===== src/rtl/uart_frame_rx.sv =====
// rtl/uart_frame_rx.sv - configurable oversampling UART receiver with parity, stop-bit and break checks
// Delivers one word per frame on a one-cycle Rx_Done pulse with per-frame error flags.
module uart_frame_rx #(
    parameter int CLOCK_FREQ = 50_000_000,
    parameter int BAUD       = 115200,
    parameter int DATA_BITS  = 8,
    parameter int PARITY     = 0,
    parameter int STOP_BITS  = 1,
    parameter int OVERSAMPLE = 16
) (
    input  logic                 Clk,
    input  logic                 Reset_n,
    input  logic                 uart_rx,
    output logic                 Rx_Done,
    output logic [DATA_BITS-1:0] Rx_Data,
    output logic                 Frame_Error,
    output logic                 Parity_Error,
    output logic                 Break_Detect
);

    localparam int DIV   = (CLOCK_FREQ + (BAUD * OVERSAMPLE) / 2) / (BAUD * OVERSAMPLE);
    localparam int DIV_W = (DIV > 1) ? $clog2(DIV) : 1;
    localparam int OS_W  = $clog2(OVERSAMPLE);
    localparam int H     = OVERSAMPLE / 2;

    localparam logic [DIV_W-1:0] DIV_LAST  = DIV_W'(DIV - 1);
    localparam logic [OS_W-1:0]  T_S0      = OS_W'(H - 1);
    localparam logic [OS_W-1:0]  T_S1      = OS_W'(H);
    localparam logic [OS_W-1:0]  T_VOTE    = OS_W'(H + 1);
    localparam logic [OS_W-1:0]  T_END     = OS_W'(OVERSAMPLE - 1);
    localparam logic [OS_W-1:0]  LAST_DATA = OS_W'(DATA_BITS - 1);
    localparam logic [OS_W-1:0]  LAST_STOP = OS_W'(STOP_BITS - 1);
    localparam logic             PAR_ODD   = (PARITY == 1);

    typedef enum logic [2:0] {
        S_IDLE, S_START, S_DATA, S_PARITY, S_STOP, S_WAIT_IDLE
    } state_t;

    state_t state_q, state_d;

    logic                 sync1_q, rx_s_q, rx_prev_q;
    logic [DIV_W-1:0]     div_q, div_d;
    logic [OS_W-1:0]      os_q, os_d;
    logic [OS_W-1:0]      bit_q, bit_d;
    logic [1:0]           smp_q, smp_d;
    logic [DATA_BITS-1:0] shift_q, shift_d;
    logic                 ferr_q, ferr_d;
    logic                 perr_q, perr_d;
    logic                 pbit_q, pbit_d;
    logic                 done_q, done_d;
    logic [DATA_BITS-1:0] data_q, data_d;
    logic                 fe_q, fe_d;
    logic                 pe_q, pe_d;
    logic                 bd_q, bd_d;

    logic running, tick, fall, vote_pt, bit_end, vote, stop_err, last_stop;

    assign running   = (state_q == S_START) || (state_q == S_DATA) ||
                       (state_q == S_PARITY) || (state_q == S_STOP);
    assign tick      = running && (div_q == DIV_LAST);
    assign fall      = rx_prev_q & ~rx_s_q;
    assign vote_pt   = tick && (os_q == T_VOTE);
    assign bit_end   = tick && (os_q == T_END);
    // Third sample is taken live at the vote tick, so no extra cycle of latency.
    assign vote      = (smp_q[0] & smp_q[1]) | (smp_q[0] & rx_s_q) | (smp_q[1] & rx_s_q);
    assign stop_err  = ferr_q | ~vote;
    assign last_stop = (state_q == S_STOP) && (bit_q == LAST_STOP) && vote_pt;

    always_ff @(posedge Clk or negedge Reset_n) begin
        if (!Reset_n) begin
            state_q <= S_IDLE;
        end else begin
            state_q <= state_d;
        end
    end

    always_comb begin
        state_d = state_q;
        case (state_q)
            S_IDLE:      if (fall) state_d = S_START;
            S_START: begin
                if (vote_pt && vote) begin
                    state_d = S_IDLE;
                end else if (bit_end) begin
                    state_d = S_DATA;
                end
            end
            S_DATA: begin
                if (bit_end && (bit_q == LAST_DATA)) begin
                    state_d = (PARITY != 0) ? S_PARITY : S_STOP;
                end
            end
            S_PARITY:    if (bit_end) state_d = S_STOP;
            // A clean frame rearms at mid-stop so a following start bit is never missed.
            S_STOP:      if (last_stop) state_d = stop_err ? S_WAIT_IDLE : S_IDLE;
            S_WAIT_IDLE: if (rx_s_q) state_d = S_IDLE;
            default:     state_d = S_IDLE;
        endcase
    end

    always_comb begin
        div_d   = '0;
        os_d    = os_q;
        bit_d   = bit_q;
        smp_d   = smp_q;
        shift_d = shift_q;
        ferr_d  = ferr_q;
        perr_d  = perr_q;
        pbit_d  = pbit_q;
        done_d  = 1'b0;
        data_d  = data_q;
        fe_d    = fe_q;
        pe_d    = pe_q;
        bd_d    = bd_q;

        if (state_q == S_IDLE) begin
            os_d   = '0;
            bit_d  = '0;
            ferr_d = 1'b0;
            perr_d = 1'b0;
            pbit_d = 1'b0;
        end

        if (running) begin
            div_d = tick ? '0 : div_q + DIV_W'(1);
        end

        if (tick) begin
            os_d = (os_q == T_END) ? '0 : os_q + OS_W'(1);
            if (os_q == T_S0) smp_d[0] = rx_s_q;
            if (os_q == T_S1) smp_d[1] = rx_s_q;
        end

        case (state_q)
            S_START: if (bit_end) bit_d = '0;
            S_DATA: begin
                if (vote_pt) shift_d = {vote, shift_q[DATA_BITS-1:1]};
                if (bit_end) bit_d = (bit_q == LAST_DATA) ? '0 : bit_q + OS_W'(1);
            end
            S_PARITY: begin
                if (vote_pt) begin
                    perr_d = (^shift_q) ^ vote ^ PAR_ODD;
                    pbit_d = vote;
                end
            end
            S_STOP: begin
                if (vote_pt) ferr_d = stop_err;
                if (last_stop) begin
                    done_d = 1'b1;
                    data_d = shift_q;
                    fe_d   = stop_err;
                    pe_d   = perr_q;
                    bd_d   = stop_err & ~(|shift_q) & ~pbit_q;
                end else if (bit_end) begin
                    bit_d = bit_q + OS_W'(1);
                end
            end
            default: ;
        endcase
    end

    always_ff @(posedge Clk or negedge Reset_n) begin
        if (!Reset_n) begin
            sync1_q   <= 1'b1;
            rx_s_q    <= 1'b1;
            rx_prev_q <= 1'b1;
            div_q     <= '0;
            os_q      <= '0;
            bit_q     <= '0;
            smp_q     <= '0;
            shift_q   <= '0;
            ferr_q    <= 1'b0;
            perr_q    <= 1'b0;
            pbit_q    <= 1'b0;
            done_q    <= 1'b0;
            data_q    <= '0;
            fe_q      <= 1'b0;
            pe_q      <= 1'b0;
            bd_q      <= 1'b0;
        end else begin
            sync1_q   <= uart_rx;
            rx_s_q    <= sync1_q;
            rx_prev_q <= rx_s_q;
            div_q     <= div_d;
            os_q      <= os_d;
            bit_q     <= bit_d;
            smp_q     <= smp_d;
            shift_q   <= shift_d;
            ferr_q    <= ferr_d;
            perr_q    <= perr_d;
            pbit_q    <= pbit_d;
            done_q    <= done_d;
            data_q    <= data_d;
            fe_q      <= fe_d;
            pe_q      <= pe_d;
            bd_q      <= bd_d;
        end
    end

    assign Rx_Done      = done_q;
    assign Rx_Data      = data_q;
    assign Frame_Error  = fe_q;
    assign Parity_Error = pe_q;
    assign Break_Detect = bd_q;

endmodule


===== config.mk =====
export PLATFORM = asap7
export DESIGN_NAME = uart_frame_rx
export DESIGN_NICKNAME = d
export VERILOG_FILES = /design/src/rtl/uart_frame_rx.sv
export SDC_FILE = /design/constraint.sdc
export NUM_CORES = 1
export LEC_CHECK = 0
export ABC_AREA = 1
export BUFFER_PORTS_ARGS = -buffer_cell BUFx2_ASAP7_75t_R
export CAP_MARGIN = 20
export CORE_MARGIN = 2
export CORE_UTILIZATION = 61
export CORNER = BC
export DETAILED_ROUTE_END_ITERATION = 8
export GPL_ROUTABILITY_DRIVEN = 0
export PLACE_DENSITY = 0.82
export SETUP_SLACK_MARGIN = 50.0
export SYNTH_ARGS = -nofsm -noshare
export SYNTH_HDL_FRONTEND = slang
export SYNTH_SLANG_ARGS = --single-unit

===== constraint.sdc =====
# times in ps, capacitances in fF
create_clock -name Clk -period 269 [get_ports Clk]
set_clock_uncertainty 10 [all_clocks]
set_input_delay 53.8 -clock Clk [delete_from_list [all_inputs] [get_ports Clk]]
set_output_delay 53.8 -clock Clk [all_outputs]
set_load 0.5 [all_outputs]

===== asap7_excerpts/config.mk =====
# Some lines of asap7/config.mk
# A value set with ?= is a default, which the design's own settings replace.
export DONT_USE_CELLS          = *x1p*_ASAP7* *xp*_ASAP7*
export DONT_USE_CELLS          += SDF* ICG*
export MIN_ROUTING_LAYER       ?= M2
export MIN_CLK_ROUTING_LAYER   ?= M4
export MAX_ROUTING_LAYER       ?= M7

===== asap7_excerpts/tech.lef =====
# Some lines of asap7/lef/asap7_tech_1x_201209.lef
LAYER M2
  TYPE ROUTING ;
  DIRECTION HORIZONTAL ;
  WIDTH 0.018 ;
  PITCH 0.045 0.036 ;
END M2
LAYER M3
  TYPE ROUTING ;
  DIRECTION VERTICAL ;
  PITCH 0.036 ;
  WIDTH 0.018 ;
END M3
LAYER M4
  TYPE ROUTING ;
  DIRECTION HORIZONTAL ;
  PITCH 0.048 ;
  WIDTH 0.024 ;
END M4
LAYER M5
  TYPE ROUTING ;
  DIRECTION VERTICAL ;
  PITCH 0.048 ;
  WIDTH 0.024 ;
END M5
LAYER M6
  TYPE ROUTING ;
  DIRECTION HORIZONTAL ;
  PITCH 0.064 ;
  WIDTH 0.032 ;
END M6
LAYER M7
  TYPE ROUTING ;
  DIRECTION VERTICAL ;
  PITCH 0.064 ;
  WIDTH 0.032 ;
  TYPE ROUTING ;
  DIRECTION VERTICAL ;
END M7
# Some lines of asap7/lef/asap7sc7p5t_28_R_1x_220121a.lef
SITE asap7sc7p5t
  CLASS CORE ;
  SIZE 0.054 BY 0.270 ;
END asap7sc7p5t

===== asap7_excerpts/setRC.tcl =====
# Some lines of asap7/setRC.tcl
# kohm/um and fF/um, for estimates until the routed wires are extracted.
set_layer_rc -layer M2 -resistance 4.62311E-02 -capacitance 1.84542E-01
set_layer_rc -layer M3 -resistance 3.63251E-02 -capacitance 1.53955E-01
set_layer_rc -layer M4 -resistance 2.03083E-02 -capacitance 1.89434E-01
set_layer_rc -layer M5 -resistance 1.93005E-02 -capacitance 1.71593E-01
set_layer_rc -layer M6 -resistance 1.18619E-02 -capacitance 1.76146E-01
set_layer_rc -layer M7 -resistance 1.25311E-02 -capacitance 1.47030E-01
set_wire_rc -signal -resistance 3.23151E-02 -capacitance 1.73323E-01
set_wire_rc -clock -resistance 5.13971E-02 -capacitance 1.44549E-01

===== asap7_excerpts/cells.lib =====
/* Excerpt of the cell library that the flow read, with its values unchanged. Cells: for some kinds
   of gate, the type with the most total area after synthesis of run 1. Some cells of the worst
   setup path after layout of run 1 are included. Some of that path's arcs have their delay table,
   in full. Units and nominal conditions, the same in each file, are given once. Everything else is
   left out. */
/* asap7/lib/NLDM/asap7sc7p5t_AO_RVT_FF_nldm_211120.lib.gz */
library (asap7sc7p5t_AO_RVT_FF_nldm_211120) {
  delay_model : table_lookup;
  capacitive_load_unit (1,ff);
  leakage_power_unit : "1pW";
  time_unit : "1ps";
  voltage_unit : "1V";
  nom_temperature : 0;
  nom_voltage : 0.77;
  operating_conditions (PVT_0P77V_0C) {
    process : 1;
    temperature : 0;
    voltage : 0.77;
  }
  cell (AO21x1_ASAP7_75t_R) {
    area : 0.08748;
    leakage_power () {
      value : 82.0151;
    }
    pin (Y) {
      direction : output;
      function : "(A1 * A2) + (B)";
      max_capacitance : 46.08;
    }
    pin (A1) {
      direction : input;
      capacitance : 0.620008;
      rise_capacitance : 0.620008;
      fall_capacitance : 0.611597;
    }
    pin (A2) {
      direction : input;
      capacitance : 0.634173;
      rise_capacitance : 0.634173;
      fall_capacitance : 0.634001;
    }
    pin (B) {
      direction : input;
      capacitance : 0.634463;
      rise_capacitance : 0.626818;
      fall_capacitance : 0.634463;
    }
  }
}
/* asap7/lib/NLDM/asap7sc7p5t_INVBUF_RVT_FF_nldm_220122.lib.gz */
library (asap7sc7p5t_INVBUF_RVT_FF_nldm_211120) {
  cell (INVx1_ASAP7_75t_R) {
    area : 0.04374;
    leakage_power () {
      value : 32.6162;
    }
    pin (Y) {
      direction : output;
      function : "!A";
      max_capacitance : 46.08;
    }
    pin (A) {
      direction : input;
      capacitance : 0.683716;
      rise_capacitance : 0.683678;
      fall_capacitance : 0.683716;
    }
  }
}
/* asap7/lib/NLDM/asap7sc7p5t_SIMPLE_RVT_FF_nldm_211120.lib.gz */
library (asap7sc7p5t_SIMPLE_RVT_FF_nldm_250407) {
  lu_table_template (delay_template_7x7) {
    variable_1 : input_net_transition;
    variable_2 : total_output_net_capacitance;
  }
  cell (NAND2x1_ASAP7_75t_R) {
    area : 0.08748;
    pin (Y) {
      direction : output;
      function : "(!A) + (!B)";
      max_capacitance : 46.08;
      timing () {
        related_pin : "B";
        timing_sense : negative_unate;
        timing_type : combinational;
        cell_rise (delay_template_7x7) {
          index_1 ("5, 10, 20, 40, 80, 160, 320");
          index_2 ("0.72, 1.44, 2.88, 5.76, 11.52, 23.04, 46.08");
          values ( \
            "6.22961, 8.31209, 12.2772, 19.9626, 35.14, 65.3641, 125.764", \
            "7.80387, 9.91639, 13.8902, 21.6295, 36.8554, 67.1283, 127.512", \
            "10.0462, 12.84, 17.2648, 25.0184, 40.2995, 70.6058, 131.058", \
            "13.3297, 16.99, 22.7989, 31.8865, 47.2529, 77.6117, 138.115", \
            "18.2496, 23.0692, 30.6842, 42.7136, 61.0688, 91.7357, 152.261", \
            "25.8527, 32.0535, 42.1948, 58.0262, 82.2779, 119.461, 180.477", \
            "38.1517, 46.3585, 59.5284, 80.5217, 112.785, 161.697, 236.168" \
          );
        }
      }
    }
    pin (A) {
      direction : input;
      capacitance : 1.07898;
      rise_capacitance : 1.07898;
      fall_capacitance : 1.04531;
    }
    pin (B) {
      direction : input;
      capacitance : 1.08055;
      rise_capacitance : 1.07894;
      fall_capacitance : 1.08055;
    }
  }
  cell (NOR2x1_ASAP7_75t_R) {
    area : 0.08748;
    cell_leakage_power : 45.8729;
    leakage_power () {
      value : 45.8729;
    }
    pin (Y) {
      direction : output;
      function : "(!A * !B)";
      max_capacitance : 46.08;
    }
    pin (A) {
      direction : input;
      capacitance : 1.08944;
      rise_capacitance : 1.05275;
      fall_capacitance : 1.08944;
    }
    pin (B) {
      direction : input;
      capacitance : 1.10419;
      rise_capacitance : 1.10419;
      fall_capacitance : 1.10223;
    }
  }
  cell (NOR2x2_ASAP7_75t_R) {
    area : 0.1458;
    pin (Y) {
      direction : output;
      function : "(!A * !B)";
      max_capacitance : 92.16;
      timing () {
        related_pin : "B";
        timing_sense : negative_unate;
        timing_type : combinational;
        cell_fall (delay_template_7x7) {
          index_1 ("5, 10, 20, 40, 80, 160, 320");
          index_2 ("1.44, 2.88, 5.76, 11.52, 23.04, 46.08, 92.16");
          values ( \
            "5.86813, 7.70801, 11.1926, 17.9782, 31.4243, 58.2218, 111.784", \
            "7.20706, 9.18673, 12.7118, 19.545, 33.0224, 59.8424, 113.377", \
            "8.93499, 11.553, 15.7468, 22.679, 36.2024, 63.0602, 116.682", \
            "11.2469, 14.6501, 20.1329, 28.7236, 42.6161, 69.531, 123.135", \
            "14.3224, 18.793, 26.023, 37.358, 54.6758, 82.4575, 136.105", \
            "18.4472, 24.3319, 33.7411, 48.7668, 71.5415, 106.529, 162.142", \
            "23.7494, 31.6237, 44.0818, 63.6772, 93.9787, 140.067, 210.148" \
          );
        }
      }
    }
    pin (A) {
      direction : input;
      capacitance : 2.10831;
      rise_capacitance : 2.03878;
      fall_capacitance : 2.10831;
    }
    pin (B) {
      direction : input;
      capacitance : 2.22658;
      rise_capacitance : 2.22658;
      fall_capacitance : 2.22236;
    }
  }
  cell (XOR2x2_ASAP7_75t_R) {
    area : 0.16038;
    cell_leakage_power : 157.72;
    leakage_power () {
      value : 157.72;
    }
    pin (Y) {
      direction : output;
      function : "(A * !B) + (!A * B)";
      max_capacitance : 92.16;
    }
    pin (A) {
      direction : input;
      capacitance : 0.995826;
      rise_capacitance : 0.918719;
      fall_capacitance : 0.995826;
    }
    pin (B) {
      direction : input;
      capacitance : 1.08174;
      rise_capacitance : 1.08174;
      fall_capacitance : 1.0752;
    }
  }
}
/* asap7/lib/NLDM/asap7sc7p5t_SEQ_RVT_FF_nldm_220123.lib */
library (asap7sc7p5t_SEQ_RVT_FF_nldm_220123) {
  cell (DFFASRHQNx1_ASAP7_75t_R) {
    area : 0.37908;
    leakage_power () {
      value : 190.671;
    }
    pin (QN) {
      direction : output;
      function : "IQN";
      max_capacitance : 46.08;
    }
    pin (CLK) {
      direction : input;
      capacitance : 0.503152;
      rise_capacitance : 0.503152;
      fall_capacitance : 0.502958;
    }
    pin (D) {
      direction : input;
      capacitance : 0.623429;
      rise_capacitance : 0.623429;
      fall_capacitance : 0.620511;
    }
    pin (RESETN) {
      direction : input;
      capacitance : 0.802909;
      rise_capacitance : 0.802909;
      fall_capacitance : 0.800303;
    }
    pin (SETN) {
      direction : input;
      capacitance : 1.16446;
      rise_capacitance : 1.16211;
      fall_capacitance : 1.16446;
    }
    ff (IQN,IQNN) {
      clear : "!SETN";
      clocked_on : "CLK";
      next_state : "!D";
      preset : "!RESETN";
    }
  }
}

# Use of the excerpt's cells after synthesis of run 1
# synth_cells_by_type
cell_type	count	area_um2
DFFASRHQNx1	44	16.680
NOR2x1	31	2.712
AO21x1	27	2.362
INVx1	48	2.100
XOR2x2	9	1.443
NAND2x1	15	1.312
NOR2x2	2	0.292
types not in the excerpt (23)	78	8.821
all cells	254	35.721

# Worst setup path after layout of run 1, arc by arc
# Extracted parasitics: loads include the wires, and delays are computed at the effective capacitance, not at the whole load.
# layout_path_start
kind	register to register
launch_clk_at_ps	39.7
# layout_path_arcs
cell_type	pins	edges	input_wire_delay_ps	in_slew_ps	fanout	load_cap_fF	arc_delay_ps
DFFASRHQNx1	CLK -> QN	rise -> fall	0.0	27.2	2	3.08	53.1
NAND2x2	A -> Y	fall -> rise	0.2	28.3	3	2.78	16.4
XOR2x2	B -> Y	rise -> rise	0.2	17.9	4	7.80	37.4
NOR2x2	B -> Y	rise -> fall	0.4	28.7	4	6.06	17.8
NAND2x2	B -> Y	fall -> rise	0.5	24.5	2	3.52	14.9
NOR2x2	B -> Y	rise -> fall	0.2	18.2	5	5.91	15.1
BUFx3	A -> Y	fall -> fall	0.5	20.5	1	1.43	16.9
NAND2x1	B -> Y	fall -> rise	0.3	6.3	1	0.73	6.7
OA21x2	B -> Y	rise -> rise	0.1	16.9	1	0.83	17.3
# layout_path_end
t_arrival_ps	237.9
required_time_ps	286.7
slack_ps	48.7

==> impl_metrics.toml, run 1 <==
[floorplan]
die_height_um = 11.7
num_rows = 27
io_pins = 15
die_area_sq_um = 136
core_sq_um = 55.1
die_w_um = 11.7
initial_core_util_pct = 64.8

[worst_setup_path]
cp_num_buf_inv = 1
slowest_delay_ps = 53
path_max_fanout = 5
path_cells = "NAND2x2, XOR2x2, NOR2x2, NAND2x2, NOR2x2, BUFx3, NAND2x1, OA21x2"
worstPathArrival_ps = 238
slowest_stage = "DFFASRHQNx1"
path_class = "reg -> reg"
cpLargestDelayFamily = "simple AND/OR/NAND/NOR gates"
endpoint = "shift_q[6]$_DFFE_PN0P_"
timing.rr.end = "shift_q[6]$_DFFE_PN0P_"
cp.required_ps = 287
reg2reg_depth = 8
r2r_setup_slack_ps = 49
crit_start = "state_q[1]$_DFFE_PN0P_"
startpoint_type = "register"
path_depth = 8
endpoint_kind = "register"
r2r-start = "state_q[1]$_DFFE_PN0P_"

[sta]
max_freq_mhz = 4540
fin_setup_tns_ps = 0
hold_viol = 0
worst_slew_pin_slew_ps = 101
fin_crit_sh_pct = 81.9
relSlewSlack_pct = 68.6
rsz0062_at_grt = "yes"
drv_slew = 0
finalSetupViolations = 0
period_minus_slack_ps = 220

[power]
leakagePower_uw = 0.0225
peakVddDrop_mv = 4.15
p_per_area_nw_per_um2 = 14700
combPwrFrac_pct = 49.2
clkPwrFrac_pct = 21.4
p_int_uw = 349
p_switching_uw = 286
power_frac_seq_pct = 29.4
p_sw_share_pct = 45.0

[clocking]
cts_sinks = 44
clock_path_buffers = 2
cts_tree = "built"
clock_latency_ps = 40
clockRootBuffer = "BUFx2"
clk_pin_slew_ps = 27
cts_made_buffers = 5
cts_max_level = 2

[placement]
placed_cells = 364
io_buffers = 14
place_area_sq_um = 40.0
dp_hpwl_um = 430

[cells_and_area]
drive_above_1_share_pct = 26.3
final_cell_area_sq_um = 43.2
area_delta_synth_final_pct = 20.8
diodes = 0
nNetsFinal = 341
layout.cells.non_filler = 393

[route]
drtAntennaViolNets = 0
drt_iter0_markers = 69
drt-vias-per-instance = 5.93
first_pass_iters = 3
vias = 2330
wl_per_cell_um = 1.45
wl_um = 570
drt_drc_violations_left = 0

[global_routing]
gr-total-overflow = 0
grt_max_degree = 31
track_usage_pct = 5.37
grt_pass1_wl_um = 990
grt_pass1_vias = 2174

[logic_synthesis]
syn_area_per_cell_sq_um = 0.141
ys_seq_area_share_pct = 46.7
synth-seq-cells = 44
ys_warn_count = 1
syn_area_sq_um = 35.7
synthCells = 254
yosysUniqueCellTypes = 30

[worst_hold_path]
hold_class = "in -> reg"

[outcome]
status = "complete, no violations"

[flow_run]
cap_viol_max_count = 0
[final cells by class]
cell class | instances | area [sq um]
tap | 54 | 1.57
sequential | 44 | 16.7
tie | 44 | 1.92
clock buffer | 7 | 0.671
inverter | 50 | 2.23
timing repair buffer | 37 | 3.31
multi-input combinational | 156 | 16.7
fill | 279 | 12.0
clock inverter | 1 | 0.0729
[per-stage QoR]
step | utilization, % | power (uW) | hold WS [ps] | setup WS [ps]
floorplan | - | 439 | 18.0 | 47.7
finish | 78.3 | 635 | 12.1 | 48.7
CTS | 76.3 | 615 | 11.1 | 52.8
global placement | 72.6 | 465 | 21.9 | 43.0
detailed placement | 72.6 | 467 | 22.1 | 38.7
global route | 78.3 | 660 | 9.63 | 44.4
[layout by cell type, fill, tap and decap left out, types with 2 or more instances in the layout]
cell type    instances
AND4x1               2
XOR2x2               9
AO32x1               4
OAI21x1              8
NAND2x2              6
AOI21x1              5
INVx1               47
AND2x2               9
TIEHIx1             44
BUFx6f               5
BUFx3               17
BUFx2               21
OA21x2               5
NAND3x1              5
NOR3x1               4
NOR2x2               4
DFFASRHQNx1         44
NAND2x1             15
AND3x1              13
AO21x1              26
AO21x2               2
NOR2x1              29
INVx2                3
[logic make-up (layout without fill, tap and decap cells)]
| family | count (synthesis) | count (layout) | share of synthesized area (%) |
|---|---|---|---|
| AND/OR/NAND/NOR | 93 | 93 | 26.4 |
| flip-flops | 44 | 44 | 46.7 |
| XOR/XNOR | 10 | 10 | 4.49 |
| other | 1 | 44 | 0.122 |
| adder cells (fa/ha/maj) | 1 | 1 | 0.367 |
| AO/OA/AOI/OAI | 52 | 52 | 14.7 |
| buffers and inverters | 53 | 95 | 7.22 |
[per-layer routing]
metal	routed length, um	track usage (%)
M7	0	0
M6	0	0
M5	7	1.15
M4	48	1.35
M3	296	11.2
M2	218	12.3
[registers in the layout, summed over array words and instances, names as in the netlist]
register      cells
Rx_Data           8
shift_q           8
div_q             5
bit_q             4
os_q              4
state_q           3
smp_q             2
Break_Detect      1
Frame_Error       1
Parity_Error      1
Rx_Done           1
ferr_q            1
pbit_q            1
perr_q            1
rx_prev_q         1
rx_s_q            1
sync1_q           1
[power by group through the flow]
stage | Sequential (uW) | Combinational, uW | Clock (uW)
after CTS | 187 | 291 | 137
final | 187 | 313 | 136
after floorplan | 194 | 245 | 0
after detailed placement | 196 | 271 | 0
after global routing | 188 | 327 | 144
after global placement | 195 | 270 | 0
[cells in the mapped netlist]
cell type    number  area share, %
NAND2x2           6            2.4
NAND2x1          15            3.7
MAJx2             1           0.37
NOR2x1           31            7.6
AO32x1            4            1.3
OAI22x1           1           0.41
TIEHIx1           1           0.12
AND4x1            2           0.57
AO21x2            1           0.29
AO22x1            1           0.37
BUFx6f            2           0.82
NOR3x1            5            2.2
OR4x1             1           0.29
AND4x2            1           0.33
NOR2x2            2           0.82
AOI21x1           5            1.6
OA21x2            5            1.4
NAND3x1           5            2.2
XNOR2x2           1           0.45
AND2x2            9            2.2
INVx2             2           0.33
AO21x1           27            6.6
OR3x1             1           0.24
XOR2x2            9            4.0
AND3x1           14            3.4
DFFASRHQNx1      44             47
BUFx2             1           0.20
INVx1            48            5.9
OAI21x1           8            2.6
OR3x4             1           0.37
[worst min-delay path by stage]
| stage | startpoint | end | slack, ps | depth (start not counted) |
|---|---|---|---|---|
| after CTS | uart_rx | sync1_q$_DFF_PN1_ | 11 | 2 |
| after floorplan | Reset_n | rx_prev_q$_DFF_PN1_ | 18 | 0 |
| after global placement | sync1_q$_DFF_PN1_ | rx_s_q$_DFF_PN1_ | 22 | 1 |
| after global routing | uart_rx | sync1_q$_DFF_PN1_ | 10 | 2 |
| final | uart_rx | sync1_q$_DFF_PN1_ | 12 | 2 |
| after detailed placement | sync1_q$_DFF_PN1_ | rx_s_q$_DFF_PN1_ | 22 | 1 |
[repair_timing]
action / in CTS / in global routing
setup buffers: 11 / 9
endpoints found under the setup margin: 25 / 21
hold endpoints to repair: 1 / 0
pin swaps: 2 / 8
gates resized for setup: 3 / 7
hold buffers: 1 / 0
Power figures use the tool's default switching activity.
==> inputs of run 2 (changes only) <==
--- a/config.mk
+++ b/config.mk
@@ -9,11 +9,11 @@
 export BUFFER_PORTS_ARGS = -buffer_cell BUFx2_ASAP7_75t_R
 export CAP_MARGIN = 20
 export CORE_MARGIN = 2
-export CORE_UTILIZATION = 61
+export CORE_UTILIZATION = 55
 export CORNER = BC
 export DETAILED_ROUTE_END_ITERATION = 8
 export GPL_ROUTABILITY_DRIVEN = 0
-export PLACE_DENSITY = 0.82
+export PLACE_DENSITY = 0.78
 export SETUP_SLACK_MARGIN = 50.0
 export SYNTH_ARGS = -nofsm -noshare
 export SYNTH_HDL_FRONTEND = slang
==> constraint.sdc (replaced) <==
# times in ps, capacitances in fF
create_clock -name Clk -period 180 [get_ports Clk]
set_clock_uncertainty 10 [all_clocks]
set_input_delay 36 -clock Clk [delete_from_list [all_inputs] [get_ports Clk]]
set_output_delay 36 -clock Clk [all_outputs]
set_load 0.5 [all_outputs]
==> run 2 against run 1 <==
The flow now finishes with violations (negative setup slack). Die area grew 7.1%. Power increased by 73%. Clock power grew 36%. Sequential share of layout area decreased by 5.1 points. Wire length grew 16%. Design area up 15%. Critical path type unchanged. Highest routed layer unchanged.
==> impl_metrics.toml, run 2 (same netlist as run 1, synthesis figures left out) <==
[sta]
fin_crit_sh_pct = 118
relSlewSlack_pct = 73.5
rsz0062_at_grt = "yes"
max_freq_mhz = 4720
finalSetupViolations = 37
hold_viol = 0
drv_slew = 0
fin_setup_tns_ps = -839
worst_slew_pin_slew_ps = 84.8
finalWorstSetupSlack_ps = -31.9
period_minus_slack_ps = 212

[cells_and_area]
nNetsFinal = 398
layout.cells.non_filler = 454
diodes = 0
layout_common_cells = "BUFx3 (76), DFFASRHQNx1 (44), TIEHIx1 (44)"
fillers = 279
final_cell_area_sq_um = 49.7
final_common_cell = "BUFx3"
drive_above_1_share_pct = 40.2
area_delta_synth_final_pct = 39.2

[flow_run]
cap_viol_max_count = 0

[clocking]
cts_made_buffers = 5
clock_latency_ps = 42
clockRootBuffer = "BUFx2"
cts_max_level = 2
cts_sinks = 44
clock_path_buffers = 2
cts_tree = "built"
clk_pin_slew_ps = 33

[power]
p_switching_uw = 489
leakagePower_uw = 0.0303
p_int_uw = 612
p_sw_share_pct = 44.4
peakVddDrop_mv = 7.92
power_frac_seq_pct = 25.0
p_total_uw = 1100
p_per_area_nw_per_um2 = 22200
combPwrFrac_pct = 58.2
clkPwrFrac_pct = 16.8

[placement]
placed_cells = 419
dp_hpwl_um = 479
place_area_sq_um = 44.8
io_buffers = 14
place_ws_ps = -33.3

[route]
drt_drc_violations_left = 0
routed-wl-m3_um = 346
wl_m4_um = 58
wl_m2_um = 247
drt_iter0_markers = 61
first_pass_iters = 2
drtAntennaViolNets = 0
vias = 2598
wl_per_cell_um = 1.46
wl_um = 664
drt-vias-per-instance = 5.72

[worst_setup_path]
path_cells = "NAND2x2, XOR2x2, NOR2x2, NAND2x2, BUFx6f, AO21x1, NAND2x1, OA21x2"
cpLargestDelayFamily = "flip-flops"
path_max_fanout = 5
endpoint_kind = "register"
worstPathArrival_ps = 232
slowest_stage = "DFFASRHQNx1"
cp_num_buf_inv = 1
cp.required_ps = 200
path_class = "reg -> reg"
r2r-start = "state_q[1]$_DFFE_PN0P_"
cp_common_cell = "NAND2x2"
startpoint_type = "register"
slowest_delay_ps = 53
r2r_setup_slack_ps = -32
crit_start = "state_q[1]$_DFFE_PN0P_"
timing.rr.end = "bit_q[0]$_DFF_PN0_"
reg2reg_depth = 8

[floorplan]
core_sq_um = 62.6
io_pins = 15
num_rows = 29
initial_core_util_pct = 57.1
die_w_um = 12.1
die_area_sq_um = 145
die_height_um = 12.1

[global_routing]
grt_max_degree = 25
gr-total-overflow = 0
grt_pass1_vias = 2495
track_usage_pct = 5.46
grt_pass1_wl_um = 1090

[outcome]
status = "finished, violations left"
violations = "negative setup slack"

[worst_hold_path]
hold_class = "in -> async"
[run 2: repair_timing]
action,4_1_cts,5_1_grt
resized for setup,25,21
endpoints found under the setup margin,53,53
setup buffers,13,9
endpoints found under the hold margin,20,0
hold buffers,3,0
pin swaps,10,15
cloned,1,1
[run 2: per-layer routing]
| layer | track usage, % | vias to the layer above | share of wire (%) |
|---|---|---|---|
| M1 | - | 1040 | - |
| M2 | 12.2 | 1420 | 37 |
| M3 | 11.5 | 123 | 52 |
| M4 | 1.54 | 15 | 8.7 |
| M5 | 1.16 | 0 | 1.7 |
| M6 | 0 | 0 | 0 |
| M7 | 0 | - | 0 |
[run 2: metrics by stage]
stage | hold slack [ps] | util (%)
floorplan | 0.208 | -
global route | 1.33 | 79.5
detailed placement | 21.7 | 71.6
finish | 2.81 | 79.5
global placement | 21.9 | 71.6
CTS | 2.82 | 76.2
[run 2: how the worst max path moves through the flow]
stage / end / slack (ps) / depth (start not counted)
after floorplan: shift_q[4]$_DFFE_PN0P_ / -41 / 8
after global placement: state_q[2]$_DFFE_PN0P_ / -29 / 11
after detailed placement: state_q[1]$_DFFE_PN0P_ / -33 / 11
after CTS: pbit_q$_DFF_PN0_ / -31 / 7
after global routing: state_q[0]$_DFFE_PN0P_ / -37 / 9
final: bit_q[0]$_DFF_PN0_ / -32 / 8
[run 2: layout make-up]
type,count,area (sq um),area share [%]
well taps,58,1.69,3.40
tie cells,44,1.92,3.87
flip-flops and latches,44,16.7,33.5
repair buffers,93,8.73,17.6
clock inverters,3,0.277,0.557
inverters,50,2.32,4.66
clock buffers,5,0.365,0.733
multi-input cells,157,17.7,35.7
[run 2: worst reg2reg max path: stages, from the launching register on]
cell and delay [ps]:
DFFASRHQNx1 53, NAND2x2 15, XOR2x2 29, NOR2x2 18, NAND2x2 12, BUFx6f 16, AO21x1 21, NAND2x1 10
OA21x2 16
[run 2: power by group through the flow]
stage / Sequential, uW / Clock [uW] / Combinational [uW]
global route: 277 / 198 / 664
finish: 275 / 185 / 641
CTS: 275 / 186 / 589
detailed placement: 283 / 0 / 544
floorplan: 291 / 0 / 366
global placement: 282 / 0 / 538
==> inputs of run 3 (changes only) <==
--- a/config.mk
+++ b/config.mk
@@ -18,3 +18,4 @@
 export SYNTH_ARGS = -nofsm -noshare
 export SYNTH_HDL_FRONTEND = slang
 export SYNTH_SLANG_ARGS = --single-unit
+export TNS_END_PERCENT = 5
==> run 3 against run 2 <==
The flow still finishes with violations (negative setup slack). Critical path depth rose by 1. Via count is 4.3% lower. Wire length decreased by 10%. Global-route usage shrank 0.35 points. Power increased by 0.40%. Non-clock buffer count fell by 20.
==> impl_metrics.toml, run 3 (same netlist as run 1, synthesis figures left out) <==
[clocking]
cts_sinks = 44
cts_tree = "built"
clk_pin_slew_ps = 28
clockRootBuffer = "BUFx2"
cts_made_buffers = 5
clock_path_buffers = 2
cts_max_level = 2
clock_latency_ps = 39

[route]
drt-vias-per-instance = 5.73
drtAntennaViolNets = 0
wl_per_cell_um = 1.37
wl_um = 595
first_pass_iters = 3
drt_drc_violations_left = 0
vias = 2486
drt_iter0_markers = 38

[worst_setup_path]
worstPathArrival_ps = 229
path_cells = "NAND2x2, XOR2x2, NOR2x2, NAND2x2, NOR2x1, NOR2x1, INVx2, OAI21x1, AO21x2"
cp.required_ps = 197
slowest_delay_ps = 53
path_class = "reg -> reg"
endpoint_kind = "register"
slowest_stage = "DFFASRHQNx1"
startpoint_type = "register"
path_max_fanout = 4

[worst_hold_path]
hold_class = "in -> reg"

[power]
leakagePower_uw = 0.0274
peakVddDrop_mv = 6.95
p_per_area_nw_per_um2 = 23400

[global_routing]
gr-total-overflow = 0
track_usage_pct = 5.12
grt_pass1_vias = 2392
grt_max_degree = 20
grt_pass1_wl_um = 1020

[placement]
io_buffers = 14
dp_hpwl_um = 464
placed_cells = 418

[sta]
relSlewSlack_pct = 78.0
fin_crit_sh_pct = 118
max_freq_mhz = 4730
finalSetupViolations = 36
hold_viol = 0
period_minus_slack_ps = 212
rsz0062_at_grt = "yes"
fin_setup_tns_ps = -771
drv_slew = 0
worst_slew_pin_slew_ps = 70.4
finalWorstSetupSlack_ps = -31.6

[floorplan]
io_pins = 15
die_height_um = 12.1
num_rows = 29
initial_core_util_pct = 57.1
core_sq_um = 62.6
die_w_um = 12.1
die_area_sq_um = 145

[cells_and_area]
diodes = 0
area_delta_synth_final_pct = 32.2
fillers = 294
nNetsFinal = 378
layout.cells.non_filler = 434
drive_above_1_share_pct = 33.8
final_common_cell = "BUFx3"
layout_common_cells = "BUFx3 (60), INVx1 (45), DFFASRHQNx1 (44), TIEHIx1 (44), NOR2x1 (30)"

[outcome]
status = "finished, violations left"
violations = "negative setup slack"

[flow_run]
cap_viol_max_count = 0
-- run 3: cell count changes in the layout (fill, tap and decap cells not counted), moves of 2 or more --
cell    previous run  this run
BUFx6f            11         6
INVx1             43        45
AND2x4             3         1
NOR2x1            22        30
AND2x2             6         8
BUFx2             10        12
BUFx12             0         2
NOR2x2            12         4
BUFx3             76        60
INVx3              3         1
INVx5              2         0
-- run 3: routing by layer --
| layer | GRT usage (%) | vias to the layer above | wire length, um | part of all wire, % |
|---|---|---|---|---|
| M2 | 10.8 | 1375 | 217 | 36 |
| M1 | - | 1001 | - | - |
| M6 | 0 | 0 | 0 | 0 |
| M4 | 1.13 | 12 | 45 | 7.6 |
| M5 | 1.05 | 0 | 8 | 1.3 |
| M3 | 11.5 | 98 | 324 | 54 |
| M7 | 0 | - | 0 | 0 |
-- run 3: timing repair --
| item | 4_1_cts | 5_1_grt |
|---|---|---|
| gates resized for setup | 19 | 2 |
| setup buffers | 1 | 2 |
| setup endpoints to repair | 53 | 53 |
| endpoints found under the hold margin | 15 | 1 |
| gates cloned | 1 | 0 |
| pin swaps | 23 | 11 |
| hold buffers | 3 | 1 |
-- run 3: layout make-up --
class                   instances  area (sq um)  area share [%]
tie cells                      44          1.92            4.08
well taps                      58          1.69            3.58
clock buffers                   8          1.01            2.13
multi-input cells             157          17.0            36.0
inverters                      50          2.27            4.82
flip-flops and latches         44          16.7            35.3
repair buffers                 73          6.63            14.1
-- run 3: worst max-delay path: cells and delay by family, from the launching register on --
kind / cells / cell delay (ps)
and+or+nand+nor: 5 / 69
AOI/OAI and AO/OA: 2 / 21
buffers and inverters: 1 / 9
xor gates and xnor gates: 1 / 34
DFF: 1 / 53
-- run 3: worst paths after layout --
kind | start | end | slack (ps) | cells past startpoint
min | uart_rx | sync1_q$_DFF_PN1_ | 6 | 3
max in group asynchronous | Reset_n | perr_q$_DFF_PN0_ | 93 | 4
min reg2reg | sync1_q$_DFF_PN1_ | rx_s_q$_DFF_PN1_ | 21 | 1
max | state_q[1]$_DFFE_PN0P_ | bit_q[3]$_DFF_PN0_ | -32 | 9
min in group asynchronous | Reset_n | div_q[3]$_DFF_PN0_ | 12 | 3
max reg2reg | state_q[1]$_DFFE_PN0P_ | bit_q[3]$_DFF_PN0_ | -32 | 9
-- run 3: through the flow --
stage | total power, uW | instance area [sq um] | hold WS [ps] | worst slack [ps] | util [%]
6_report | 1110 | 47.2 | 5.83 | -31.6 | 75.4
5_1_grt | 1150 | 47.2 | 3.75 | -37.6 | 75.4
4_1_cts | 1100 | 46.9 | 2.03 | -30.9 | 74.9
3_5_place_dp | 832 | 44.8 | 21.4 | -35.4 | 71.7
3_3_place_gp | 827 | 44.8 | 21.2 | -30.7 | 71.7
2_1_floorplan | 656 | 37.6 | 0.208 | -41.3 | -
-- run 3: power by group --
part	switching [uW]	internal, uW	total, uW
clock	115	138	253
sequential	19.9	256	276
combinational	317	260	577
total	452	654	1110
